[src/rtl/cmd_rx.sv]
`timescale 1ns/1ps
// -----------------------------------------------------------------------------
// cmd_rx -- serial command frame receiver
//
// Receives 48-bit command frames on a single serial line, MSB first, one bit
// per rising clock edge:
//   start(0) | transmission(1) | index[5:0] | arg[31:0] | crc7[6:0] | end(1)
// A CRC7 (x^7 + x^3 + 1, init 0) is computed over the first 40 bits and
// compared against the received CRC field.
//
// Parameters
//   CRC_EN           1: CRC7 is checked; 0: CRC field is captured but never
//                    flagged, and a frame with a good end bit is accepted.
//
// Ports
//   iClock           single clock, all state changes on its rising edge
//   Reset            synchronous, active-low reset
//   iCmd             serial command line, idles high
//   oArg[31:0]       argument of the last good frame (held)
//   oIndex[5:0]      command index of the last good frame (held)
//   oValid           one-cycle pulse: good frame received
//   oCrcErr          one-cycle pulse: CRC7 mismatch
//   oFrameErr        one-cycle pulse: bad transmission bit or end bit
//   oBusy            high while a frame is in progress (any state but IDLE)
//   pasee_por_reset  sticky flag, set once Reset has been seen low
// -----------------------------------------------------------------------------
module cmd_rx #(
    parameter int CRC_EN = 1
) (
    input  logic        iClock,
    input  logic        Reset,
    input  logic        iCmd,
    output logic [31:0] oArg,
    output logic [5:0]  oIndex,
    output logic        oValid,
    output logic        oCrcErr,
    output logic        oFrameErr,
    output logic        oBusy,
    output logic        pasee_por_reset
);

    // FSM encoding
    localparam logic [2:0] ST_IDLE = 3'd0;
    localparam logic [2:0] ST_TXB  = 3'd1;
    localparam logic [2:0] ST_BODY = 3'd2;
    localparam logic [2:0] ST_CRC  = 3'd3;
    localparam logic [2:0] ST_ENDB = 3'd4;

    // Last bit position inside BODY (index + arg = 38 bits) and CRC (7 bits)
    localparam logic [5:0] BODY_LAST = 6'd37;
    localparam logic [5:0] CRC_LAST  = 6'd6;

    logic [2:0]  state;
    logic [2:0]  state_nxt;
    logic [5:0]  bit_cnt;
    logic [37:0] body_sr;    // {index[5:0], arg[31:0]} as it arrives
    logic [6:0]  crc_rx;     // CRC field as received
    logic [6:0]  crc_calc;   // running CRC over start..arg
    logic        crc_ok;
    logic        end_ok;

    // One serial step of CRC7, generator x^7 + x^3 + 1.
    function automatic logic [6:0] crc7_step(input logic [6:0] crc, input logic din);
        logic fb;
        fb        = din ^ crc[6];
        crc7_step = {crc[5:0], 1'b0} ^ {3'b000, fb, 2'b00, fb};
    endfunction

    // Both fields are complete by the time ENDB is reached.
    assign crc_ok = (crc_rx == crc_calc) || (CRC_EN == 0);
    assign end_ok = iCmd;

    assign oBusy = (state != ST_IDLE);

    // Next-state logic
    always_comb begin
        state_nxt = state;
        case (state)
            ST_IDLE: begin
                if (!iCmd) state_nxt = ST_TXB;
            end
            ST_TXB: begin
                state_nxt = iCmd ? ST_BODY : ST_IDLE;
            end
            ST_BODY: begin
                if (bit_cnt == BODY_LAST) state_nxt = ST_CRC;
            end
            ST_CRC: begin
                if (bit_cnt == CRC_LAST) state_nxt = ST_ENDB;
            end
            ST_ENDB: begin
                state_nxt = ST_IDLE;
            end
            default: begin
                state_nxt = ST_IDLE;
            end
        endcase
    end

    // State, datapath and registered status pulses
    always_ff @(posedge iClock) begin
        if (!Reset) begin
            state           <= ST_IDLE;
            bit_cnt         <= 6'd0;
            body_sr         <= 38'd0;
            crc_rx          <= 7'd0;
            crc_calc        <= 7'd0;
            oArg            <= 32'd0;
            oIndex          <= 6'd0;
            oValid          <= 1'b0;
            oCrcErr         <= 1'b0;
            oFrameErr       <= 1'b0;
            pasee_por_reset <= 1'b1;
        end else begin
            state     <= state_nxt;
            oValid    <= 1'b0;
            oCrcErr   <= 1'b0;
            oFrameErr <= 1'b0;

            case (state)
                ST_IDLE: begin
                    // The start bit is the first CRC input; seeding from 0
                    // every idle cycle means a new frame always starts clean.
                    bit_cnt  <= 6'd0;
                    crc_calc <= crc7_step(7'd0, iCmd);
                end

                ST_TXB: begin
                    bit_cnt  <= 6'd0;
                    crc_calc <= crc7_step(crc_calc, iCmd);
                    if (!iCmd) oFrameErr <= 1'b1;
                end

                ST_BODY: begin
                    body_sr  <= {body_sr[36:0], iCmd};
                    crc_calc <= crc7_step(crc_calc, iCmd);
                    bit_cnt  <= (bit_cnt == BODY_LAST) ? 6'd0 : bit_cnt + 6'd1;
                end

                ST_CRC: begin
                    crc_rx  <= {crc_rx[5:0], iCmd};
                    bit_cnt <= (bit_cnt == CRC_LAST) ? 6'd0 : bit_cnt + 6'd1;
                end

                ST_ENDB: begin
                    bit_cnt <= 6'd0;
                    if (end_ok && crc_ok) begin
                        oValid <= 1'b1;
                        oIndex <= body_sr[37:32];
                        oArg   <= body_sr[31:0];
                    end
                    // Faults are reported independently so a frame with both
                    // a bad end bit and a bad CRC raises both pulses.
                    if (!end_ok) oFrameErr <= 1'b1;
                    if (!crc_ok) oCrcErr   <= 1'b1;
                end

                default: begin
                    bit_cnt <= 6'd0;
                end
            endcase
        end
    end

endmodule

[config.mk]
export PLATFORM = asap7
export DESIGN_NAME = cmd_rx
export DESIGN_NICKNAME = d
export VERILOG_FILES = /design/src/rtl/cmd_rx.sv
export SDC_FILE = /design/constraint.sdc
export NUM_CORES = 1
export LEC_CHECK = 0
export BUFFER_PORTS_ARGS = -buffer_cell BUFx4_ASAP7_75t_R
export CORE_UTILIZATION = 50
export CORNER = BC
export DETAILED_ROUTE_END_ITERATION = 10
export HOLD_SLACK_MARGIN = 12.0
export PLACE_DENSITY_LB_ADDON = 0.1
export SYNTH_ARGS = -nofsm -noshare
export SYNTH_HDL_FRONTEND = slang
export SYNTH_SLANG_ARGS = --single-unit
export TNS_END_PERCENT = 30
[constraint.sdc]
# times in ps, capacitances in fF
create_clock -name iClock -period 200 [get_ports iClock]
set_input_delay 40 -clock iClock [delete_from_list [all_inputs] [get_ports iClock]]
set_output_delay 40 -clock iClock [all_outputs]
set_load 2 [all_outputs]
; ---- Word-level counts from Yosys, hierarchy flattened
; Cells that the tools add are included.
[word_totals]
register_bits = 102
latch_bits = 0
ram_bits = 0
rom_bits = 0
input_bits = 3
out_inout_bits = 43
elab_cells = 45
n_memories = 0
[op_classes]
n_addsub = 1
mul = 0
div = 0
order_cmp = 0
n_eq_ne = 10
shift = 0
muxes = 12
bitwise_logic = 2
reduce_logical = 10
[ops]
columns = op, n
row1 = case mux 7 bit (2 select lines), 1
row2 = two-way mux 6 bit, 2
row3 = case mux 3 bit (4 select lines), 1
row4 = case mux 6 bit (2 select lines), 1
row5 = two-way mux 3 bit, 3
row6 = == test 7 bit, 1
row7 = bitwise XOR 7 x 4 -> 7 bit, 1
row8 = "adder 6 x 1 -> 6 bit, second input constant", 1
row9 = "== test 3 x 2 -> 1 bit, second input constant", 2
row10 = "== test 6 x 3 -> 1 bit, second input constant", 1
row11 = "== test 6 bit, second input constant", 1
row12 = "inequality test 2 bit, second input constant", 3
row13 = AND reduction 2 bit, 3
row14 = OR reduction 2 bit, 2
row15 = "== test 3 x 1 -> 1 bit, second input constant", 1
row16 = "== test 3 bit, second input constant", 1
row17 = logical NOT 3 bit, 1
row18 = two-way mux 1 bit, 3
row19 = AND reduction 3 bit, 1
row20 = nonzero test 3 bit, 1
row21 = two-way mux 2 bit, 1
row22 = nonzero test 2 bit, 1
row23 = logical AND 1 bit, 1
row24 = bitwise XOR 1 bit, 1

; ---- Depth between registers and ports, before layout
; Gate-level depths: netlist of run 1.
[depth]
depth_word = 3
depth_mapped = 7
depth_no_buf = 4

; ---- Worst setup path before layout of run 1
; OpenSTA, ideal clock, no wires.
[synth_path]
path_type = register to register
from = register crc_calc[6]
to = register oArg[10]
setup_ps = 13.2
arrival_ps = 191.9
required_time_ps = 186.8
path_slack_ps = -5.1
stages_incl_launch_ff = 7
period_less_slack_ps = 205.1
cell_sequence = DFFHQNx1 XOR2x2 OR4x1 OR5x1 BUFx4f BUFx6f AOI221x1
[synth_via]
elab_chain_cells = 3
[synth_lines]
columns = item, line_no
row1 = "start, declared", 58  ; logic [6:0] crc_calc;
row2 = "start signal, assigned", 125  ; crc_calc <= crc7_step(7'd0, iCmd);
row3 = "start signal, assigned", 130  ; crc_calc <= crc7_step(crc_calc, iCmd);
row4 = "start signal, assigned", 136  ; crc_calc <= crc7_step(crc_calc, iCmd);
row5 = == test 7 bit, 70  ; assign crc_ok = (crc_rx == crc_calc) || (CRC_EN == 0);
row6 = logical AND 1 bit, 147  ; if (end_ok && crc_ok) begin
row7 = AND reduction 2 bit (no line), n/a
row8 = "end signal, assigned", 150  ; oArg <= body_sr[31:0];
row9 = "end, declared", 33  ; output logic [31:0] oArg,
; Every way passes these cells.
; A chain may end at the register's enable or synchronous reset.

; ---- Worst setup path in the final report of run 1
[layout_path]
from = register crc_calc[2]
to = register oArg[11]
; The elaborated chain is that of the path after synthesis.

==> results.toml, run 1 <==
[run_status]
status = "complete, but fails checks"
violations = "setup timing"

[critical_path]
crit_required_ps = 236
cp_max_fo = 27
cp.arrival_ps = 242
start_kind = "flop"
worstSetupEndpointType = "flop"
path_class = "flop to flop"

[final_layout]
multi_input_area_sq_um = 28.7
seq_area_sq_um = 29.8
final_layout_size_suffix_gt1_share_pct = 30.2
fillers = 682
antenna_cells = 0
final_nets = 524
fin_util_pct = 56.8
final_cells = 607
area_growth_syn_to_layout_pct = 12.0

[placement]
dp_cells = 592
gp_congestion = 0.513
port_buffers = 44
hpwlAfterDp_microns = 728

[sta]
period_share_pct = 103
fmax_mhz = 4850
period_minus_slack_ps = 206
grt_setup_unrepaired = "true"
final-setup-viol-count = 19
finalSetupTns_ps = -78.1
tightest_slew_ps = 71.8
fin_ws_ps = -6.11
maxSlewViolCount = 0
relSlewSlack_pct = 77.6
hold_viol = 0
whs_ps = 20.6
finClkSkew_ps = 3.06

[clock_tree]
clock-sinks = 102
h-tree-depth = 3
clkTransAtPathRegs_ps = 20
hold_buffers = 0
clockRootBuffer = "BUFx4"
cts_tree = "built"
clock_path_buffers = 2
numCtsBuffers = 9
insertion_delay_ps = 49

[global_routing]
overflow = 0
grt_pass1_vias = 4022
grt_pass1_wl_microns = 1820
grt_max_degree = 35
grt_usage_pct = 7.67

[job]
maxCapViolCount = 0

[synth]
yosysUniqueCellTypes = 24
yosysTopAreaCell = "DFFHQNx1"
synthArstFlopShare_pct = 0
synth_xor_area_share_pct = 3.18
synth_area_sq_um = 65.5
ys_ff_latch = 102
synth-adder-area-share_pct = 0
yosysWarnings = 1
synth_compound_area_share_pct = 23.7
synth_top_area_share_pct = 45.4
synthMostInstantiatedCell = "DFFHQNx1"
syn_inst = 481
ys.flop_type = "DFFHQNx1"
synth_common_cells = "DFFHQNx1 (102), INVx1 (92), NAND2x1 (48), OA211x2 (48), AND3x1 (46)"
syn_area_per_cell_sq_um = 0.136
synthTopCellsByArea = "DFFHQNx1 (45%), AOI221x1 (12%), OA211x2 (8.5%)"
synth_comb_area_leader = "compound AO/OA/AOI/OAI gates"
synth_nets = 484
synth-simple-area-share_pct = 16.9
seq_area_frac_synth_pct = 45.4

[floorplan]
core-area_sq_um = 129
dieArea_sq_um = 181
initial_core_util_pct = 50.7
pin_count = 46
die_width_microns = 13.4
dieHeight_microns = 13.4
num_rows = 42

[route]
drc_errors = 0
first_pass_iters = 3
drt_iter0_drc = 101
via_per_inst = 6.81
ant_nets = 0
wire_per_inst_microns = 1.76
wl_microns = 1070
vias = 4132

[pwr]
switching_share_pct = 25.4
ir_worst_vdd_mv = 6.86
p_comb_share_pct = 11.1
power_density_nw_per_um2 = 18700
power.switching_w = 0.000350
clock_power_share_pct = 29.2
p_int_w = 0.00103
p_leak_nw = 46.5
p_seq_share_pct = 59.7

[worst_hold_path]
hp-class = "input port to flop"
-- power groups by stage --
stage	Clock [W]	Sequential [W]	Combinational (W)
6_report	0.000402	0.000821	0.000152
5_1_grt	0.000426	0.000823	0.000160
4_1_cts	0.000408	0.000822	0.000153
3_5_place_dp	0	0.000854	0.000149
3_3_place_gp	0	0.000854	0.000148
2_1_floorplan	0	0.000849	0.000132
-- cell families (layout without fill, tap and decap cells) --
| family | after synthesis | in the layout |
|---|---|---|
| compound gates | 108 | 108 |
| xor+xnor | 13 | 13 |
| simple gates | 125 | 125 |
| flops | 102 | 102 |
| buf+inv | 132 | 174 |
| other cells | 1 | 1 |
-- metrics by stage --
stage / setup slack (ps) / total power, W / instance area [sq um]
5_1_grt: -2.51 / 0.00141 / 73.4
2_1_floorplan: 0.0856 / 0.000981 / 65.6
6_report: -6.11 / 0.00138 / 73.4
4_1_cts: 0.414 / 0.00138 / 73.4
3_3_place_gp: 10.1 / 0.00100 / 71.7
3_5_place_dp: 8.91 / 0.00100 / 71.7
-- layer usage --
layer  track usage (%)  up-vias  routed length [microns]
M7                   0        -                        0
M6                   0        0                        0
M5                3.09        0                       37
M4                1.84       38                       58
M3                15.2      146                      519
M2                17.4     2256                      455
M1                   -     1692                        -
-- placed cells by master (no fill, tap or decap) --
cell type	netlist	layout
OR5x1	1	1
NOR2x1	9	9
INVx3	0	1
AND3x2	0	1
OA211x2	48	48
AND2x2	5	5
BUFx6f	1	4
OAI21x1	2	2
BUFx12	0	1
NAND2x1	48	48
BUFx2	38	1
INVx1	92	92
DFFHQNx1	102	101
BUFx4	0	53
OR3x1	8	8
XOR2x2	10	10
AND4x1	2	2
XNOR2x2	3	3
AOI221x1	38	38
OR4x1	4	4
AND3x1	46	45
OR2x2	2	2
AO32x1	1	1
BUFx10	0	1
OA21x2	6	6
BUFx3	0	20
AOI21x1	3	3
BUFx4f	1	1
AO21x1	10	10
DFFHQNx2	0	1
TIEHIx1	1	1
-- sequential cells by signal, summed over array words and instances (netlist names) --
signal	flops
crc_calc	7
oIndex	6
state	3
oFrameErr	1
oCrcErr	1
crc_rx	7
bit_cnt	6
body_sr	38
oArg	32
oValid	1
-- worst max-delay path, cell delays in order, from the launching register on --
cell and delay [ps]:
DFFHQNx1 46, XOR2x2 24, OR4x1 30, OR5x1 38, BUFx10 22, AOI221x1 17
-- area by class of cell --
type                    count  area share [%]
well taps                  84            3.34
inverters                  92            5.48
repair buffers             69            9.57
tie cells                   1          0.0596
multi-input cells         246            39.1
clock inverters             1          0.0993
clock buffers              12            1.83
flip-flops and latches    102            40.5
-- repair_timing --
action,in CTS,in global routing
pin swaps,0,4
setup buffers,2,1
gates resized for setup,1,1
setup endpoints to repair,1,25
-- final timing paths --
check / start / to / slack, ps / cells after the start
worst max-delay path: crc_calc[2]$_SDFFE_PN0P_ / oArg[11]$_SDFFE_PN0P_ / -6 / 5
worst min-delay path: Reset / oFrameErr$_SDFF_PN0_ / 21 / 2
worst max register to register: crc_calc[2]$_SDFFE_PN0P_ / oArg[11]$_SDFFE_PN0P_ / -6 / 5
worst min register to register: oArg[18]$_SDFFE_PN0P_ / oArg[18]$_SDFFE_PN0P_ / 41 / 1
Power figures use the tool's default switching activity.
==> run 2, diff against run 1 <==
- ABC_AREA: not set -> 1
- BUFFER_PORTS_ARGS: -buffer_cell BUFx4_ASAP7_75t_R -> not set
- DONT_BUFFER_PORTS: not set -> 1
==> run 2 against run 1 <==
  * The flow now finishes without violations
  * Clock power is 24% higher
  * Critical path depth decreased by 2
  * Non-clock buffer count is 53 lower
==> results.toml, run 2 <==
[sta]
period_minus_slack_ps = 190
hold_viol = 0
finalSetupTns_ps = 0
maxSlewViolCount = 0
period_share_pct = 94.9
finClkSkew_ps = 3.27
relSlewSlack_pct = 27.7
tightest_slew_ps = 231
final-setup-viol-count = 0
fin_ws_ps = 10.3
grt_setup_unrepaired = "false"
fmax_mhz = 5270

[route]
first_pass_iters = 3
drc_errors = 0
via_per_inst = 6.14
wl_m3_microns = 441
wl_m2_microns = 423
wl_m4_microns = 41
wl_microns = 939
wire_per_inst_microns = 1.55
ant_nets = 0
drt_iter0_drc = 118
vias = 3718

[synth]
synth_common_cells = "INVx1 (103), DFFHQNx1 (102), OA21x2 (79)"
syn_inst = 516
synthTopCellsByArea = "DFFHQNx1 (43%), OA21x2 (12%), OAI21x1 (7.0%)"
seq_area_frac_synth_pct = 43.4
synth_nets = 519
ys.flop_type = "DFFHQNx1"
yosysWarnings = 1
synth_top_area_share_pct = 43.4
synth_area_sq_um = 68.5
syn_area_per_cell_sq_um = 0.133
ys_ff_latch = 102
synthMostInstantiatedCell = "INVx1"
yosysUniqueCellTypes = 31
synthArstFlopShare_pct = 0
yosysTopAreaCell = "DFFHQNx1"

[pwr]
power_density_nw_per_um2 = 34000
clock_power_share_pct = 20.5
power.switching_w = 0.000778
p_int_w = 0.00165
switching_share_pct = 32.0
p_leak_nw = 43.3
p_comb_share_pct = 34.3
ir_worst_vdd_mv = 9.50
p_seq_share_pct = 45.2

[final_layout]
area_growth_syn_to_layout_pct = 4.13
largest-register = "body_sr"
antenna_cells = 0
final_layout_size_suffix_gt1_share_pct = 38.7
post-route-cell-area_sq_um = 71.4
multi_input_area_sq_um = 31.0
seq_area_sq_um = 29.8
final_cell_mix = "INVx1 (102), DFFHQNx1 (101), OA21x2 (79)"
layout_commonest_cell = "INVx1"
final_nets = 518
largest_register_ff_count = 38
fillers = 729
largestRegisters = "body_sr (38), oArg (32)"

[clock_tree]
clockRootBuffer = "BUFx4"
cts_tree = "built"
clock-sinks = 102
insertion_delay_ps = 49
clock_path_buffers = 2
numCtsBuffers = 9
h-tree-depth = 3
clkTransAtPathRegs_ps = 21

[critical_path]
start_kind = "flop"
crit_path_cell_trace = "INVx1 -> NOR2x1 -> INVx2"
critical-path-max-stage-delay_ps = 50
crit_buf_inv = 2
cp.arrival_ps = 150
slowest_stage = "DFFHQNx2"
crit_start = "state[1]$_SDFFE_PN0P_"
cp_max_fo = 4
path_class = "flop to output pin"
worstSetupEndpointType = "output pin"
crit_required_ps = 160
crit_family = "flip-flops"
r2r_start = "crc_calc[3]$_SDFFE_PN0P_"

[floorplan]
pin_count = 46
initial_core_util_pct = 50.6
die_width_microns = 13.7
num_rows = 43
core-area_sq_um = 135
dieArea_sq_um = 188
dieHeight_microns = 13.7

[placement]
port_buffers = 0
placed_area_sq_um = 68.8
pre_cts_ws_ps = 12.2
hpwlAfterDp_microns = 618
gp_congestion = 0.512

[global_routing]
grt_pass1_wl_microns = 1650
grt_usage_pct = 6.60
grt_max_degree = 50
grt_pass1_vias = 3707
overflow = 0

[job]
maxCapViolCount = 0

[worst_hold_path]
hp-class = "input port to flop"
hold_start = "iCmd"

[run_status]
status = "complete, no violations"
==> run 2: metal layers <==
layer	up-vias	global-route usage (%)	share of wire, %
M7	-	0	0
M6	0	0	0
M5	0	2.61	3.3
M4	35	1.91	4.4
M3	104	12.4	47
M2	1999	15.4	45
M1	1580	-	-
==> run 2: kinds of logic after synthesis <==
logic type | count (synthesis) | share of synthesized area (%)
DFF | 102 | 43.4
xor gates and xnor gates | 10 | 2.43
and+or+nand+nor | 118 | 18.8
AOI/OAI and AO/OA | 153 | 24.0
buffers and inverters | 132 | 11.4
other | 1 | 0.0638
==> run 2: worst register-to-register path, stage by stage, from the launching register on <==
cell and delay [ps]:
DFFHQNx1 50, XNOR2x1 22, NAND2x1 13, NOR2x2 14
NAND3x2 11, BUFx6f 25, AND2x2 39, NOR2x2 7
==> run 2: per-stage QoR <==
step / util, % / hold slack, ps / cells / power, W
after floorplan: - / 37.5 / 516 / 0.00189
after global placement: 50.8 / 38.5 / 584 / 0.00193
after detailed placement: 50.8 / 38.7 / 584 / 0.00193
after CTS: 52.6 / 16.8 / 605 / 0.00244
after global routing: 52.7 / 16.5 / 606 / 0.00251
final: 52.7 / 17.7 / 606 / 0.00243
==> run 2: power by group through the flow <==
stage	Combinational (W)	Sequential, W	Clock, W
6_report	0.000833	0.00110	0.000497
5_1_grt	0.000877	0.00110	0.000530
4_1_cts	0.000829	0.00110	0.000508
3_5_place_dp	0.000792	0.00114	0
3_3_place_gp	0.000791	0.00113	0
2_1_floorplan	0.000756	0.00113	0
==> run 2: path summary, 6_finish.rpt <==
kind	depth (start not counted)	slack [ps]	to
setup reg to reg	7	11	oIndex[5]$_SDFFE_PN0P_
setup / recovery	3	10	oBusy
hold reg to reg	1	39	crc_rx[6]$_SDFFE_PN0P_
hold / removal	3	18	crc_calc[0]$_SDFFE_PN0P_
==> run 2: final cells by class <==
cell class | count | area share (%)
multi-input cells | 281 | 43.4
flip-flops and latches | 102 | 41.7
inverters | 104 | 6.42
well taps | 86 | 3.51
clock buffers | 15 | 2.76
repair buffers | 16 | 2.06
clock inverters | 1 | 0.102
tie cells | 1 | 0.0613
==> run 2: repair_timing <==
action | 4_1_cts | 5_1_grt
setup endpoints to repair | 1 | 1
setup buffers | 2 | 1
endpoints found under the hold margin | 52 | 0
resized for setup | 1 | 1
hold buffers | 3 | 0
